<file path="config.mk">
export PLATFORM = asap7
export DESIGN_NAME = vga_render
export DESIGN_NICKNAME = d
export VERILOG_FILES = /design/src/rtl/vga_render.sv
export SDC_FILE = /design/constraint.sdc
export NUM_CORES = 1
export LEC_CHECK = 0
export ABC_CLOCK_PERIOD_IN_PS = 609
export BUFFER_PORTS_ARGS = -buffer_cell BUFx2_ASAP7_75t_R
export CORE_MARGIN = 1.2
export CORE_UTILIZATION = 53
export CORNER = WC
export CTS_CLUSTER_SIZE = 8
export DETAILED_ROUTE_END_ITERATION = 10
export GPL_ROUTABILITY_DRIVEN = 0
export GPL_TIMING_DRIVEN = 0
export PLACE_DENSITY = 0.79
export SYNTH_ARGS = -nofsm -noshare
export SYNTH_HDL_FRONTEND = slang
export SYNTH_SLANG_ARGS = --single-unit
export TNS_END_PERCENT = 100
</file>
<file path="constraint.sdc">
# times in ps, capacitances in fF
create_clock -name clk_100mhz -period 609 [get_ports clk_100mhz]
set_input_delay 60.9 -clock clk_100mhz [delete_from_list [all_inputs] [get_ports clk_100mhz]]
set_output_delay 60.9 -clock clk_100mhz [all_outputs]
set_load 2 [all_outputs]
</file>
<file path="src/rtl/vga_render.sv">
// VGA timing generator and pixel colouriser: divides clk_100mhz down to the pixel rate,
// produces sync/blanking and maps the game-loop pixel category to an RGB444 colour.
module vga_render #(
    parameter int unsigned CLK_DIV      = 4,
    parameter int unsigned H_VISIBLE    = 640,
    parameter int unsigned H_FP         = 16,
    parameter int unsigned H_SYNC       = 96,
    parameter int unsigned H_BP         = 48,
    parameter int unsigned V_VISIBLE    = 480,
    parameter int unsigned V_FP         = 10,
    parameter int unsigned V_SYNC       = 2,
    parameter int unsigned V_BP         = 33,
    parameter logic [11:0] COLOR_NONE   = 12'h000,
    parameter logic [11:0] COLOR_WALL   = 12'h888,
    parameter logic [11:0] COLOR_TANK   = 12'h0F0,
    parameter logic [11:0] COLOR_BULLET = 12'hF00,
    parameter logic [11:0] COLOR_OTHER  = 12'hF0F
) (
    input  logic        clk_100mhz,
    input  logic        rst,
    input  logic [3:0]  category,
    output logic [9:0]  pixel_x,
    output logic [9:0]  pixel_y,
    output logic [3:0]  vga_r,
    output logic [3:0]  vga_g,
    output logic [3:0]  vga_b,
    output logic        vga_hs,
    output logic        vga_vs,
    output logic        video_on,
    output logic        frame_tick,
    output logic [15:0] frame_cnt
);

    localparam int unsigned PH_W      = (CLK_DIV > 1) ? $clog2(CLK_DIV) : 1;
    localparam int unsigned H_TOTAL   = H_VISIBLE + H_FP + H_SYNC + H_BP;
    localparam int unsigned V_TOTAL   = V_VISIBLE + V_FP + V_SYNC + V_BP;
    localparam int unsigned HS_START  = H_VISIBLE + H_FP;
    localparam int unsigned HS_END    = H_VISIBLE + H_FP + H_SYNC - 1;
    localparam int unsigned VS_START  = V_VISIBLE + V_FP;
    localparam int unsigned VS_END    = V_VISIBLE + V_FP + V_SYNC - 1;
    // Outputs are sampled mid-pixel so category (1 clk behind the counters) has settled.
    localparam int unsigned SAMPLE_PH = (CLK_DIV > 2) ? 2 : CLK_DIV - 1;

    logic [PH_W-1:0] ph_q, ph_d;
    logic [9:0]      h_cnt_q, h_cnt_d;
    logic [9:0]      v_cnt_q, v_cnt_d;
    logic [15:0]     frame_cnt_q, frame_cnt_d;
    logic            frame_tick_q, frame_tick_d;
    logic [11:0]     rgb_q, rgb_d;
    logic            hs_q, hs_d;
    logic            vs_q, vs_d;
    logic            video_on_q, video_on_d;

    logic            ph_end, h_end, v_end, visible;
    logic [11:0]     color;

    // Pixel phase, raster counters and frame bookkeeping.
    always_comb begin
        ph_d         = ph_q + PH_W'(1);
        h_cnt_d      = h_cnt_q;
        v_cnt_d      = v_cnt_q;
        frame_cnt_d  = frame_cnt_q;
        frame_tick_d = 1'b0;

        ph_end = (ph_q >= PH_W'(CLK_DIV - 1));
        h_end  = (h_cnt_q >= 10'(H_TOTAL - 1));
        v_end  = (v_cnt_q >= 10'(V_TOTAL - 1));

        if (ph_end) begin
            ph_d = '0;
            if (h_end) begin
                h_cnt_d = '0;
                if (v_end) begin
                    v_cnt_d      = '0;
                    frame_tick_d = 1'b1;
                    frame_cnt_d  = frame_cnt_q + 16'd1;
                end else begin
                    v_cnt_d = v_cnt_q + 10'd1;
                end
            end else begin
                h_cnt_d = h_cnt_q + 10'd1;
            end
        end
    end

    // Colour and sync decode, captured once per pixel at the sample phase.
    always_comb begin
        rgb_d      = rgb_q;
        hs_d       = hs_q;
        vs_d       = vs_q;
        video_on_d = video_on_q;

        visible = (h_cnt_q < 10'(H_VISIBLE)) && (v_cnt_q < 10'(V_VISIBLE));

        case (category)
            4'd0:    color = COLOR_NONE;
            4'd1:    color = COLOR_WALL;
            4'd2:    color = COLOR_TANK;
            4'd3:    color = COLOR_BULLET;
            default: color = COLOR_OTHER;
        endcase

        if (ph_q == PH_W'(SAMPLE_PH)) begin
            rgb_d      = visible ? color : 12'h000;
            video_on_d = visible;
            hs_d       = !((h_cnt_q >= 10'(HS_START)) && (h_cnt_q <= 10'(HS_END)));
            vs_d       = !((v_cnt_q >= 10'(VS_START)) && (v_cnt_q <= 10'(VS_END)));
        end
    end

    always_ff @(posedge clk_100mhz) begin
        if (rst) begin
            ph_q         <= '0;
            h_cnt_q      <= '0;
            v_cnt_q      <= '0;
            frame_cnt_q  <= '0;
            frame_tick_q <= 1'b0;
            rgb_q        <= '0;
            hs_q         <= 1'b1;
            vs_q         <= 1'b1;
            video_on_q   <= 1'b0;
        end else begin
            ph_q         <= ph_d;
            h_cnt_q      <= h_cnt_d;
            v_cnt_q      <= v_cnt_d;
            frame_cnt_q  <= frame_cnt_d;
            frame_tick_q <= frame_tick_d;
            rgb_q        <= rgb_d;
            hs_q         <= hs_d;
            vs_q         <= vs_d;
            video_on_q   <= video_on_d;
        end
    end

    assign pixel_x    = h_cnt_q;
    assign pixel_y    = v_cnt_q;
    assign vga_r      = rgb_q[11:8];
    assign vga_g      = rgb_q[7:4];
    assign vga_b      = rgb_q[3:0];
    assign vga_hs     = hs_q;
    assign vga_vs     = vs_q;
    assign video_on   = video_on_q;
    assign frame_tick = frame_tick_q;
    assign frame_cnt  = frame_cnt_q;

endmodule

</file>
<file path="asap7_excerpts/config.mk">
# Some lines of asap7/config.mk
# A value set with ?= is a default, which the design's own settings replace.
export DONT_USE_CELLS          = *x1p*_ASAP7* *xp*_ASAP7*
export DONT_USE_CELLS          += SDF* ICG*
export IO_PLACER_H             ?= M4
export IO_PLACER_V             ?= M5
export PLACE_DENSITY ?= 0.60
export MIN_ROUTING_LAYER       ?= M2
export MIN_CLK_ROUTING_LAYER   ?= M4
export MAX_ROUTING_LAYER       ?= M7
</file>
<file path="asap7_excerpts/tech.lef">
# Some lines of asap7/lef/asap7_tech_1x_201209.lef
LAYER M2
  TYPE ROUTING ;
  DIRECTION HORIZONTAL ;
  WIDTH 0.018 ;
  PITCH 0.045 0.036 ;
END M2
LAYER M3
  TYPE ROUTING ;
  DIRECTION VERTICAL ;
  PITCH 0.036 ;
  WIDTH 0.018 ;
END M3
LAYER M4
  TYPE ROUTING ;
  DIRECTION HORIZONTAL ;
  PITCH 0.048 ;
  WIDTH 0.024 ;
END M4
LAYER M5
  TYPE ROUTING ;
  DIRECTION VERTICAL ;
  PITCH 0.048 ;
  WIDTH 0.024 ;
END M5
LAYER M6
  TYPE ROUTING ;
  DIRECTION HORIZONTAL ;
  PITCH 0.064 ;
  WIDTH 0.032 ;
END M6
LAYER M7
  TYPE ROUTING ;
  DIRECTION VERTICAL ;
  PITCH 0.064 ;
  WIDTH 0.032 ;
  TYPE ROUTING ;
  DIRECTION VERTICAL ;
END M7
# Some lines of asap7/lef/asap7sc7p5t_28_R_1x_220121a.lef
SITE asap7sc7p5t
  CLASS CORE ;
  SIZE 0.054 BY 0.270 ;
END asap7sc7p5t
</file>
<file path="asap7_excerpts/setRC.tcl">
# Some lines of asap7/setRC.tcl
# kohm/um and fF/um, for estimates until the routed wires are extracted.
set_layer_rc -layer M2 -resistance 4.62311E-02 -capacitance 1.84542E-01
set_layer_rc -layer M3 -resistance 3.63251E-02 -capacitance 1.53955E-01
set_layer_rc -layer M4 -resistance 2.03083E-02 -capacitance 1.89434E-01
set_layer_rc -layer M5 -resistance 1.93005E-02 -capacitance 1.71593E-01
set_layer_rc -layer M6 -resistance 1.18619E-02 -capacitance 1.76146E-01
set_layer_rc -layer M7 -resistance 1.25311E-02 -capacitance 1.47030E-01
set_wire_rc -signal -resistance 3.23151E-02 -capacitance 1.73323E-01
set_wire_rc -clock -resistance 5.13971E-02 -capacitance 1.44549E-01
</file>
<file path="asap7_excerpts/cells.lib">
/* An excerpt, not the whole library; the values are those that the flow read. It holds, for a
   selection of cell families, the type with the most total area after synthesis of run 1. It also
   covers part of the worst setup path after layout of run 1. Delay tables are given for some arcs
   of that path, cut to the rows and columns near its slews and loads. All files have the units and
   conditions of the first. Everything else is left out. */
/* asap7/lib/NLDM/asap7sc7p5t_INVBUF_RVT_SS_nldm_220122.lib.gz */
library (asap7sc7p5t_INVBUF_RVT_SS_nldm_211120) {
  delay_model : table_lookup;
  capacitive_load_unit (1,ff);
  leakage_power_unit : "1pW";
  time_unit : "1ps";
  voltage_unit : "1V";
  nom_temperature : 100;
  nom_voltage : 0.63;
  operating_conditions (PVT_0P63V_100C) {
    process : 1;
    temperature : 100;
    voltage : 0.63;
  }
  lu_table_template (delay_template_7x7_x1) {
    variable_1 : input_net_transition;
    variable_2 : total_output_net_capacitance;
  }
  cell (BUFx2_ASAP7_75t_R) {
    area : 0.0729;
    pin (Y) {
      direction : output;
      function : "A";
      timing () {
        related_pin : "A";
        timing_sense : positive_unate;
        timing_type : combinational;
        cell_fall (delay_template_7x7_x1) {
          index_1 ("10, 20, 40");
          index_2 ("5.76, 11.52");
          values ( \
            "41.8852, 56.3616", \
            "45.5072, 60.0092", \
            "52.5143, 66.8659" \
          );
        }
      }
    }
    pin (A) {
      direction : input;
      capacitance : 0.5065;
    }
  }
  cell (INVx1_ASAP7_75t_R) {
    area : 0.04374;
    leakage_power () {
      value : 707.158;
    }
    pin (Y) {
      direction : output;
      function : "!A";
    }
    pin (A) {
      direction : input;
      capacitance : 0.578766;
    }
  }
}
/* asap7/lib/NLDM/asap7sc7p5t_OA_RVT_SS_nldm_211120.lib.gz */
library (asap7sc7p5t_OA_RVT_SS_nldm_211120) {
  lu_table_template (delay_template_7x7_x1) {
    variable_1 : input_net_transition;
    variable_2 : total_output_net_capacitance;
  }
  cell (OAI21x1_ASAP7_75t_R) {
    area : 0.11664;
    pin (Y) {
      direction : output;
      function : "(!A1 * !A2) + (!B)";
      timing () {
        related_pin : "A2";
        timing_sense : negative_unate;
        timing_type : combinational;
        cell_rise (delay_template_7x7_x1) {
          index_1 ("40, 80");
          index_2 ("0.72, 1.44, 2.88");
          values ( \
            "23.016, 28.2691, 37.8724", \
            "28.5238, 35.1494, 46.5346" \
          );
        }
      }
    }
    pin (A1) {
      direction : input;
      capacitance : 1.02824;
    }
    pin (A2) {
      direction : input;
      capacitance : 0.874367;
    }
    pin (B) {
      direction : input;
      capacitance : 1.16756;
    }
  }
}
/* asap7/lib/NLDM/asap7sc7p5t_SEQ_RVT_SS_nldm_220123.lib */
library (asap7sc7p5t_SEQ_RVT_SS_nldm_220123) {
  lu_table_template (delay_template_7x7) {
    variable_1 : input_net_transition;
    variable_2 : total_output_net_capacitance;
  }
  cell (DFFHQNx1_ASAP7_75t_R) {
    area : 0.2916;
    leakage_power () {
      value : 3148.24;
    }
    pin (QN) {
      direction : output;
      function : "IQN";
      timing () {
        related_pin : "CLK";
        timing_sense : non_unate;
        timing_type : rising_edge;
        cell_fall (delay_template_7x7) {
          index_1 ("40, 80");
          index_2 ("2.88, 5.76");
          values ( \
            "102.591, 121.647", \
            "113.216, 132.27" \
          );
        }
      }
    }
    pin (CLK) {
      direction : input;
      capacitance : 0.446638;
    }
    pin (D) {
      direction : input;
      capacitance : 0.524726;
    }
    ff (IQN,IQNN) {
      clocked_on : "CLK";
      next_state : "!D";
    }
  }
}
/* asap7/lib/NLDM/asap7sc7p5t_SIMPLE_RVT_SS_nldm_211120.lib.gz */
library (asap7sc7p5t_SIMPLE_RVT_SS_nldm_211120) {
  lu_table_template (delay_template_7x7_x1) {
    variable_1 : input_net_transition;
    variable_2 : total_output_net_capacitance;
  }
  cell (AND3x1_ASAP7_75t_R) {
    area : 0.08748;
    leakage_power () {
      value : 1507.8;
    }
    pin (Y) {
      direction : output;
      function : "(A * B * C)";
    }
    pin (A) {
      direction : input;
      capacitance : 0.548668;
    }
    pin (B) {
      direction : input;
      capacitance : 0.511133;
    }
    pin (C) {
      direction : input;
      capacitance : 0.510343;
    }
  }
  cell (OR5x1_ASAP7_75t_R) {
    area : 0.11664;
    pin (Y) {
      direction : output;
      function : "(A) + (B) + (C) + (D) + (E)";
      timing () {
        related_pin : "C";
        timing_sense : positive_unate;
        timing_type : combinational;
        cell_fall (delay_template_7x7_x1) {
          index_1 ("40, 80");
          index_2 ("1.44, 2.88");
          values ( \
            "80.5999, 91.7795", \
            "87.1486, 98.3086" \
          );
        }
      }
    }
    pin (A) {
      direction : input;
      capacitance : 0.483058;
    }
    pin (B) {
      direction : input;
      capacitance : 0.434739;
    }
    pin (C) {
      direction : input;
      capacitance : 0.433194;
    }
    pin (D) {
      direction : input;
      capacitance : 0.434474;
    }
    pin (E) {
      direction : input;
      capacitance : 0.47167;
    }
  }
}
</file>
# Yosys cells after proc, flatten, opt, wreduce, memory -nomap -nowiden
# Cells that the tools add are included.
[word_totals]
register_bits = 54
input_bits = 6
wordCells = 43
out_inout_bits = 52
[classes]
n_reduce_logical = 10
n_addsub = 4
order_cmp = 9
n_eq_ne = 4
n_mux = 5
bitwise = 2
[op_table]
columns = ["operator", "count"]
rows = [
  ["$pmux 12 s4", 1],
  ["$ge 10x10->1 const B", 3],
  ["$add 10x1->10 const B", 2],
  ["$mux 10", 2],
  ["$add 16x1->16 const B", 1],
  ["$mux 12", 1],
  ["$ge 10x9->1 const B", 1],
  ["$le 10x10->1 const B", 1],
  ["$le 10x9->1 const B", 1],
  ["$lt 10x10->1 const B", 1],
  ["$lt 10x9->1 const B", 1],
  ["$eq 4x2->1 const B", 2],
  ["$eq 4x1->1 const B", 1],
  ["$logic_not 4->1", 1],
  ["$logic_and 1x1->1", 3],
  ["$reduce_and 3->1", 1],
  ["$reduce_or 3->1", 1],
  ["$add 2x1->2 const B", 1],
  ["$eq 2x2->1 const B", 1],
  ["$ge 2x2->1 const B", 1],
  ["$logic_not 1->1", 2],
  ["$not 1->1", 2],
  ["$reduce_and 2->1", 1],
  ["$reduce_or 2->1", 1],
  ["$mux 1", 1],
]

# Depth between registers and ports, before layout
# Gate-level depths: netlist of run 1.
[logic_depth]
depth_word = 3
mapped_depth = 8

# Least setup slack after synthesis of run 1
# No wires, ideal clock.
[synth_timing]
path_type = "reg2reg"
from = "register h_cnt_q[2] (netlist: pixel_x[2])"
to = "register frame_cnt_q[9] (netlist: frame_cnt[9])"
setup_slack_ps = 155.1
setup_time_ps = 27.6
stages_incl_launch_ff = 9
arrival_time_ps = 426.4
path_cell_list = "DFFHQNx1 OR5x1 AO21x1 BUFx3 OR4x1 BUFx2 OAI21x1 OA211x2 BUFx2"
[synth_between]
elab_chain_cells = 2
[synth_lines]
columns = ["element", "line_no", "source"]
rows = [
  ["from (decl)", "45", "logic [9:0] h_cnt_q, h_cnt_d;"],
  ["from (signal assigned)", "124", "h_cnt_q <= h_cnt_d;"],
  ["$ge 10x10->1", "66", "h_end = (h_cnt_q >= 10'(H_TOTAL - 1));"],
  ["$reduce_and 3->1 (no line)", "--", ""],
  ["to (signal assigned)", "126", "frame_cnt_q <= frame_cnt_d;"],
  ["to (decl)", "47", "logic [15:0] frame_cnt_q, frame_cnt_d;"],
]
# Every way passes these cells.
# A chain may end at the register's enable or synchronous reset.

# Worst setup path after layout of run 1
# Ends and elaborated chain as after synthesis.

# Cells and area after synthesis of run 1, for the excerpt's cell types
[synth_cells_by_type]
columns = ["cell_type", "count", "total_area_um2"]
rows = [
  ["DFFHQNx1", 48, 13.997],
  ["INVx1", 50, 2.187],
  ["AND3x1", 23, 2.012],
  ["OAI21x1", 12, 1.400],
  ["BUFx2", 15, 1.094],
  ["OR5x1", 7, 0.816],
  ["other types (19)", 117, 11.591],
  ["total", 272, 33.097],
]

# Slew, load and delay along the final worst setup path of run 1
# Loads are pin plus wire capacitance. Wire resistance can move a delay away from a plain table lookup.
[layout_launch]
path_type = "reg2reg"
launch_clk_at_ps = 85.0
[layout_arcs]
columns = ["cell_type", "pins", "edges", "wire_delay_in_ps", "input_transition_ps", "fanout", "output_load_fF", "cell_delay_ps"]
rows = [
  ["DFFHQNx1", "CLK -> QN", "rise -> fall", 0.0, 68.7, 5, 3.44, 113.7],
  ["OR5x1", "C -> Y", "fall -> fall", 0.4, 61.5, 3, 2.15, 89.5],
  ["AO21x1", "A1 -> Y", "fall -> fall", 0.3, 42.5, 1, 0.71, 40.4],
  ["BUFx3", "A -> Y", "fall -> fall", 0.1, 15.5, 8, 6.29, 37.8],
  ["OR4x1", "A -> Y", "fall -> fall", 1.4, 29.9, 1, 0.70, 54.5],
  ["BUFx2", "A -> Y", "fall -> fall", 0.1, 21.8, 8, 6.39, 47.3],
  ["OAI21x1", "A2 -> Y", "fall -> rise", 0.9, 40.6, 1, 0.44, 21.1],
  ["OA211x2", "B -> Y", "rise -> rise", 0.0, 30.9, 1, 0.54, 41.7],
  ["BUFx2", "A -> Y", "rise -> rise", 0.0, 16.6, 1, 0.60, 25.6],
]
[layout_capture]
arrival_time_ps = 559.9
t_required_ps = 673.5
setup_slack_ps = 113.6

==> results_dict.tcl, run 1 <==
set metrics [dict create \
    status "finished clean" \
    grt_max_degree 15 \
    wl_um 600 \
    reg2reg_from "pixel_x[2]$_SDFFE_PP0P_" \
    worstSetupStartpointType "flip-flop" \
    dp_slack_ps 134 \
    slew_headroom_pct 69.9 \
    drive_above_1_share_pct 37.3 \
    fin_crit_sh_pct 81.4 \
    cts_resized 0 \
    p_comb_share_pct 6.9 \
    start_util_pct 55.9 \
    yosys.area_share.simple_pct 30.9 \
    cts_sinks 48 \
    die_height_um 10.3 \
    fin_crit_ps 495 \
    slew_viol_final 0 \
    finalClockSkew_ps 9.59 \
    synthFlopType "DFFHQNx1" \
    dr_wl_m3_um 277 \
    path_clk_slew_ps 69 \
    placed_cells 384 \
    cts_tree "built" \
    diodes 0 \
    path_max_fanout 8 \
    synth.top_cell.area_share_pct 42.3 \
    final_cells 391 \
    grt_pass1_vias 2354 \
    drc 0 \
    grt_pass1_wl_mm 1.02 \
    hpwl_um 466 \
    clock.fmax_mhz 2020 \
    cp-end-kind "flip-flop" \
    crit_chain "OR5x1, AO21x1, BUFx3, OR4x1, BUFx2, OAI21x1, OA211x2, BUFx2" \
    synthTopCellsByCount "50 x INVx1, 48 x DFFHQNx1, 23 x AND3x1" \
    endpoint "frame_cnt[9]$_SDFFE_PP0P_" \
    cp_slowest_cell "DFFHQNx1" \
    rsz0062_at_grt "false" \
    synth-xor-area-share_pct 4.36 \
    route.antenna.remaining_nets 0 \
    postSynthAreaPerCell_um2 0.122 \
    intPower_w 0.000103 \
    syn_area_um2 33.1 \
    crit_type "reg -> reg" \
    finalHoldViolCount 0 \
    place_area_um2 38.8 \
    path_buf_inv 3 \
    synth_fp_nets 278 \
    ys_ff_latch 48 \
    pwr-share-seq_pct 56.7 \
    tightest_slew_ps 96.5 \
    syn_to_final_growth_pct 20.3 \
    p_switching_w 0.0000287 \
    synth_top_area_cell "DFFHQNx1" \
    grt_usage_pct 7.09 \
    final_area_um2 39.8 \
    vias_per_cell 6.12 \
    clockBufferDepth 2 \
    power_frac_clock_pct 36.4 \
    clock_latency_ps 85 \
    synthDistinctLibCells 25 \
    grt.overflow.total 0 \
    io_buffer_count 56 \
    yosysMostFrequentCell "INVx1" \
    wl_per_cell_um 1.53 \
    seq_area_frac_synth_pct 42.3 \
    synth_adder_area_share_pct 0 \
    slowest_delay_ps 114 \
    core_area_um2 59.2 \
    post-cts-setup-buffer-count 0 \
    wl_m2_um 248 \
    maxCapViolCount 0 \
    p_leak_nw 578 \
    swShare_pct 21.7 \
    critical_path.top_delay_family "simple AND/OR/NAND/NOR gates" \
    critical_path_required_ps 673 \
    ir_worst_vdd_mv 1.55 \
    htreeDepth 2 \
    synth_cells 272 \
    crit_path_frequent_cell "BUFx2" \
    pin_count 58 \
    synth_compound_area_share_pct 12.0 \
    critPathLaunch "pixel_x[2]$_SDFFE_PP0P_" \
    dieArea_um2 106 \
    reg2reg_to "frame_cnt[9]$_SDFFE_PP0P_" \
    min-delay-start "rst" \
    row_count 28 \
    num-nets-final 341 \
    worstPathArrival_ps 560 \
    firstDrtPassIters 3 \
    synthArstFlopShare_pct 0 \
    cts_hold_buf 0 \
    p_per_area_nw_per_um2 3320 \
    rrSetupSlack_ps 114 \
    path_depth 8 \
    r2r_cells 8 \
    wl_m4_um 48 \
    drt_iter0_markers 35 \
    yosys_warnings 1 \
    route.vias.total 2391 \
    final-setup-viol-count 0 \
    synth_comb_area_leader "simple AND/OR/NAND/NOR gates" \
    worstHoldPathType "in -> reg" \
    clockRootBuffer "BUFx2" \
    die_width_um 10.3 \
    yosys-top-cells-area "DFFHQNx1 42%, INVx1 6.6%, AND3x1 6.1%, OAI21x1 4.2%, AND2x2 4.0%" \
    setup_tns_ps 0 \
    fin_ws_ps 114 \
    cts_buffers 5 \
]
==> layer usage <==
metal  global-route usage, %  part of all wire, %  vias to the layer above
M7                         0                    0                        -
M6                         0                    0                        0
M5                      2.58                  4.3                        0
M4                      2.68                  8.0                       29
M3                      13.2                   46                      113
M2                      16.1                   41                     1241
M1                         -                    -                     1008
==> flip-flops by register name (all words and copies together) (netlist names) <==
signal / flops
pixel_x: 10
frame_cnt: 16
ph_q: 2
video_on: 1
pixel_y: 10
vga_vs: 1
vga_hs: 1
frame_tick: 1
rgb_q: 6
==> cells by family (layout without fill, tap and decap cells) <==
logic type | Yosys count | after routing
buffers and inverters | 67 | 130
DFF | 48 | 48
and+or+nand+nor | 112 | 112
AOI/OAI and AO/OA | 36 | 36
xor gates and xnor gates | 9 | 9
==> cell usage in the layout (no fill, tap or decap), drive strengths merged, types with 4 or more instances in the layout <==
| cell | Yosys | final |
|---|---|---|
| OAI21 | 12 | 12 |
| AND3 | 23 | 23 |
| INV | 50 | 50 |
| OR4 | 12 | 12 |
| OR3 | 14 | 14 |
| NOR2 | 10 | 10 |
| AND2 | 15 | 15 |
| OR5 | 7 | 7 |
| AO21 | 10 | 10 |
| OA21 | 4 | 4 |
| DFFHQN | 48 | 48 |
| XNOR2 | 8 | 8 |
| NAND2 | 15 | 15 |
| OR2 | 13 | 13 |
| BUF | 17 | 80 |
==> final cells by class <==
class / instances / area [um^2]
Fill cell: 345 / 19.4
Inverter: 50 / 2.19
Multi-Input combinational cell: 157 / 15.6
Sequential cell: 48 / 14.0
Timing Repair Buffer: 56 / 4.08
Clock buffer: 7 / 1.01
Tap cell: 56 / 1.63
Buffer: 17 / 1.27
==> metrics by stage <==
step / hold slack, ps / utilization [%] / power (W)
after detailed placement: 83.6 / 65.6 / 0.0000872
after global routing: 0.0908 / 67.3 / 0.000135
after floorplan: 79.4 / - / 0.0000846
final: 5.20 / 67.3 / 0.000132
after CTS: 3.49 / 67.3 / 0.000132
after global placement: 82.3 / 65.6 / 0.0000871
==> worst min path at each step <==
stage	end	cells past startpoint
after floorplan	frame_cnt[12]$_SDFFE_PP0P_	1
after global placement	frame_cnt[12]$_SDFFE_PP0P_	1
after detailed placement	frame_cnt[12]$_SDFFE_PP0P_	1
after CTS	rgb_q[3]$_SDFFE_PP0P_	2
after global routing	rgb_q[3]$_SDFFE_PP0P_	2
final	rgb_q[3]$_SDFFE_PP0P_	2
==> power groups by stage <==
| stage | Combinational [W] | Sequential, W | Clock, W |
|---|---|---|---|
| after floorplan | 0.00000669 | 0.0000779 | 0 |
| after global placement | 0.00000905 | 0.0000780 | 0 |
| after detailed placement | 0.00000914 | 0.0000780 | 0 |
| after CTS | 0.00000916 | 0.0000749 | 0.0000481 |
| after global routing | 0.00000961 | 0.0000750 | 0.0000505 |
| final | 0.00000910 | 0.0000749 | 0.0000482 |
No activity file was read; power rests on OpenSTA's default activity.
==> run 2, diff against run 1 <==
- ABC_CLOCK_PERIOD_IN_PS: 609 -> 410
- CORE_UTILIZATION: 53 -> 49
- PLACE_DENSITY: 0.79 -> 0.77
- clock period: 609 -> 410 ps (I/O delays scaled with it)
==> run 2 against run 1 <==
Against the previous run: the flow now finishes with violations (setup timing); clock power increased by 6.8%; wire length up 11%; sequential cell count did not move; critical path type unchanged; critical endpoint is now pixel_y[9]$_SDFFE_PP0P_; largest cell class unchanged.
==> results_dict.tcl, run 2 (same netlist as run 1, synthesis figures left out) <==
set metrics [dict create \
    crit_chain "OR5x1, AO21x1, BUFx6f, OR5x1, OR3x1, AOI211x1" \
    vias_per_cell 6.16 \
    status "finished, violations left" \
    crit_type "reg -> reg" \
    topRoutingLayerUsed "M5" \
    grt_pass1_vias 2381 \
    worstHoldPathType "in -> reg" \
    grt_pass1_wl_mm 1.05 \
    multiInputGateArea_um2 15.8 \
    cp_slowest_cell "DFFHQNx1" \
    final_cell_mix "109 x BUFx2, 50 x INVx1, 48 x DFFHQNx1" \
    critical_path.top_delay_family "simple AND/OR/NAND/NOR gates" \
    pin_count 58 \
    cts_tree "built" \
    final_common_cell "BUFx2" \
    path_buf_inv 1 \
    die_height_um 10.6 \
    cp-end-kind "flip-flop" \
    slew_headroom_pct 72.2 \
    critical_path_required_ps 472 \
    p_per_area_nw_per_um2 4150 \
    path_max_fanout 7 \
    setup_tns_ps -471 \
    diodes 0 \
    core_area_um2 63.8 \
    fin_crit_sh_pct 108 \
    syn_to_final_growth_pct 28.7 \
    postLayoutCoreUtil_pct 66.7 \
    tightest_slew_ps 88.9 \
    cts_buffers 5 \
    route.antenna.remaining_nets 0 \
    die_width_um 10.6 \
    grt.overflow.total 0 \
    largest_reg_flops 16 \
    wl_m4_um 58 \
    clockBufferDepth 2 \
    violations "setup timing" \
    grt_usage_pct 7.12 \
    drc 0 \
    ir_worst_vdd_mv 1.39 \
    slowest_delay_ps 95 \
    finalHoldViolCount 0 \
    clock.fmax_mhz 2260 \
    io_buffer_count 56 \
    dr_wl_m3_um 311 \
    grt_max_degree 15 \
    fin_ws_ps -33.3 \
    p_leak_nw 633 \
    final-seq-area_um2 14.0 \
    route.vias.total 2654 \
    worstSetupStartpointType "flip-flop" \
    slew_viol_final 0 \
    drive_above_1_share_pct 44.2 \
    htreeDepth 2 \
    nFillCells 380 \
    drt_iter0_markers 30 \
    firstDrtPassIters 3 \
    finalPower_w 0.000177 \
    num-nets-final 378 \
    path_clk_slew_ps 64 \
    wl_um 663 \
    crit_path_frequent_cell "OR5x1" \
    finalClockSkew_ps 9.32 \
    start_util_pct 51.8 \
    clock_latency_ps 84 \
    dieArea_um2 113 \
    row_count 29 \
    clockRootBuffer "BUFx2" \
    final-setup-viol-count 26 \
    worstPathArrival_ps 505 \
    fin_crit_ps 443 \
    hpwl_um 460 \
    wl_m2_um 266 \
    maxCapViolCount 0 \
    wl_per_cell_um 1.54 \
    cts_sinks 48 \
    rsz0062_at_grt "true" \
]
==> run 2: cell types whose count changed in the layout (fill, tap and decap cells not counted), moves of 2 or more <==
cell	delta
BUFx2	+33
BUFx6f	+3
BUFx4f	+2
NOR2x1	-2
NOR2x2	+2
==> run 2: final timing paths <==
check	start	end	slack, ps	depth (start not counted)
max reg2reg	pixel_x[3]$_SDFFE_PP0P_	pixel_y[9]$_SDFFE_PP0P_	-33	6
min	category[1]	rgb_q[10]$_SDFFE_PP0P_	8	4
max	pixel_x[3]$_SDFFE_PP0P_	pixel_y[9]$_SDFFE_PP0P_	-33	6
min reg2reg	frame_cnt[12]$_SDFFE_PP0P_	frame_cnt[12]$_SDFFE_PP0P_	84	1
==> run 2: routing by layer <==
layer  vias up  GRT usage [%]
M1        1083              -
M2        1373           16.0
M3         166           13.9
M4          32           2.42
M5           0           2.36
M6           0              0
M7           -              0
==> run 2: worst reg2reg max path: cells and delay by family, from the launching register on <==
family,cells,stage delay [ps]
buf+inv,1,33
flops,1,95
simple gates,3,228
compound gates,2,66
==> run 2: final cells by class <==
type / count / share of cell area (%)
Sequential cell: 48 / 32.9
Timing Repair Buffer: 96 / 16.5
Clock inverter: 1 / 0.171
Inverter: 50 / 5.14
Multi-Input combinational cell: 157 / 37.0
Clock buffer: 7 / 1.40
Buffer: 14 / 2.94
Tap cell: 58 / 3.97
==> run 2: power breakdown <==
part	leakage (nW)	switching [W]	total, W	internal (W)
Clock	9.55	0.0000339	0.0000515	0.0000176
Sequential	123	0.000000571	0.000111	0.000110
Combinational	500	0.00000790	0.0000147	0.00000627
Total	633	0.0000423	0.000177	0.000134
==> run 2: what timing repair did <==
action                     in CTS  in global routing
hold buffers                    2                  0
hold endpoints to repair        5                  0
pin swaps                      11                 15
gates resized for setup         3                  5
setup buffers                  26                 12
setup endpoints to repair      27                 30
==> run 2: per-stage QoR <==
step	instance area, um^2	instances	hold WS, ps	setup slack (ps)
after floorplan	33.2	272	72.9	-34.5
after global placement	38.9	386	82.7	-56.3
after detailed placement	38.9	386	84.7	-57.5
after CTS	41.6	420	6.05	-37.7
after global routing	42.6	431	1.96	-40.6
final	42.6	431	7.93	-33.3
==> run 3, diff against run 2 <==
- CORE_MARGIN: 1.2 -> not set
- SLEW_MARGIN: not set -> 0
- TNS_END_PERCENT: 100 -> 1
==> run 3 against run 2 <==
Against the previous run: total power fell by 1.7%; hold slack improved by 8.4 ps; clock skew rose by 1.1 ps; maximum frequency fell by 2.1%; register-to-register slack got worse by 9.5 ps; combinational power barely moved; final cell count fell by 5.8%; the run still ends with setup timing unresolved; final area fell by 5.0%.
==> results_dict.tcl, run 3 (same netlist as run 1, synthesis figures left out) <==
set metrics [dict create \
    clockBufferDepth 2 \
    placed_cells 388 \
    fin_crit_sh_pct 110 \
    grt.overflow.total 0 \
    grt_max_degree 15 \
    io_buffer_count 56 \
    final_cell_mix "86 x BUFx2, 50 x INVx1, 48 x DFFHQNx1" \
    drt_iter0_markers 15 \
    diodes 0 \
    cp_slowest_cell "DFFHQNx1" \
    crit_chain "OR5x1, AO21x1, BUFx6f, OR5x1, OR3x1, AOI211x1" \
    drive_above_1_share_pct 39.3 \
    wl_per_cell_um 1.52 \
    fin_ws_ps -42.8 \
    clock_latency_ps 84 \
    violations "setup timing" \
    status "finished, violations left" \
    wl_um 616 \
    grt_pass1_wl_mm 1.02 \
    maxCapViolCount 0 \
    dieArea_um2 104 \
    route.vias.total 2495 \
    drc 0 \
    final_cells 406 \
    p_switching_w 0.0000424 \
    slowest_delay_ps 96 \
    pwr-share-seq_pct 63.8 \
    nFillCells 385 \
    die_width_um 10.2 \
    vias_per_cell 6.15 \
    path_clk_slew_ps 67 \
    hpwl_um 459 \
    p_leak_nw 587 \
    rsz0062_at_grt "true" \
    cts_buffers 5 \
    clockRootBuffer "BUFx2" \
    worstHoldPathType "in -> reg" \
    route.antenna.remaining_nets 0 \
    pin_count 58 \
    r2r_cells 6 \
    num-nets-final 352 \
    slew_viol_final 0 \
    power_frac_clock_pct 27.9 \
    dp_slack_ps -57.1 \
    p_per_area_nw_per_um2 4300 \
    clock.fmax_mhz 2210 \
    slew_headroom_pct 68.6 \
    tightest_slew_ps 101 \
    grt_usage_pct 7.53 \
    final-setup-viol-count 27 \
    worstSetupStartpointType "flip-flop" \
    worstPathArrival_ps 514 \
    finalPower_w 0.000174 \
    cp-end-kind "flip-flop" \
    p_comb_share_pct 8.3 \
    finalClockSkew_ps 10.4 \
    intPower_w 0.000131 \
    path_max_fanout 7 \
    fin_crit_ps 453 \
    swShare_pct 24.4 \
    holdPathStages 3 \
    die_height_um 10.2 \
    largest_reg_flops 16 \
    crit_path_frequent_cell "OR5x1" \
    core_area_um2 66.0 \
    cts_tree "built" \
    firstDrtPassIters 3 \
    htreeDepth 2 \
    crit_type "reg -> reg" \
    grt_pass1_vias 2379 \
    syn_to_final_growth_pct 22.3 \
    ir_worst_vdd_mv 1.49 \
    multiInputGateArea_um2 15.6 \
    final_common_cell "BUFx2" \
    critical_path_required_ps 471 \
    final-seq-area_um2 14.0 \
    row_count 30 \
    finalHoldViolCount 0 \
    start_util_pct 50.1 \
    cts_sinks 48 \
]
run 3: routing by layer:
layer	global-route usage [%]	wire [um]	vias up
M3	15.4	301	128
M4	2.64	54	37
M5	2.79	32	0
M6	0	0	0
M2	15.8	226	1300
M7	0	0	-
M1	-	-	1030
run 3: final cells by class:
class                   instances  share of cell area, %
clock inverters                 1                  0.252
plain buffers                  15                   3.17
clock buffers                   6                   1.19
flip-flops and latches         48                   34.6
inverters                      50                   5.40
well taps                      60                   4.32
multi-input cells             157                   38.7
repair buffers                 69                   12.4
run 3: final timing paths:
kind                         startpoint                          to  slack (ps)
max             pixel_x[3]$_SDFFE_PP0P_     pixel_y[9]$_SDFFE_PP0P_         -43
min                                 rst         vga_hs$_SDFFE_PP1P_          16
max reg2reg     pixel_x[3]$_SDFFE_PP0P_     pixel_y[9]$_SDFFE_PP0P_         -43
min reg2reg  frame_cnt[12]$_SDFFE_PP0P_  frame_cnt[12]$_SDFFE_PP0P_          81
run 3: timing repair:
item / CTS / global route
gates resized for setup: 2 / 0
endpoints found under the hold margin: 5 / 1
setup buffers: 10 / 0
hold buffers: 2 / 1
pin swaps: 10 / 6
setup endpoints to repair: 26 / 30
run 3: worst max-delay path: cells and delay by family, from the launching register on:
family	cells	cell delay [ps]
buffers and inverters	1	33
DFF	1	96
AOI/OAI and AO/OA	2	65
and+or+nand+nor	3	235
run 3: metrics by stage:
stage / area (um^2) / utilization, % / TNS [ps] / hold slack, ps
final: 40.5 / 61.3 / -681 / 16.4
after global routing: 40.5 / 61.3 / -967 / 8.81
after CTS: 40.4 / 61.2 / -633 / 3.48
after detailed placement: 39.0 / 59.0 / -850 / 83.9
after global placement: 39.0 / 59.0 / -850 / 82.5
after floorplan: 33.1 / - / -371 / 72.9
run 3: power groups by stage:
stage	clock, W	sequential [W]	combinational [W]
floorplan	0	0.000116	0.00000978
finish	0.0000486	0.000111	0.0000145
global placement	0	0.000116	0.0000133
detailed placement	0	0.000116	0.0000134
CTS	0.0000491	0.000111	0.0000144
global route	0.0000524	0.000111	0.0000152
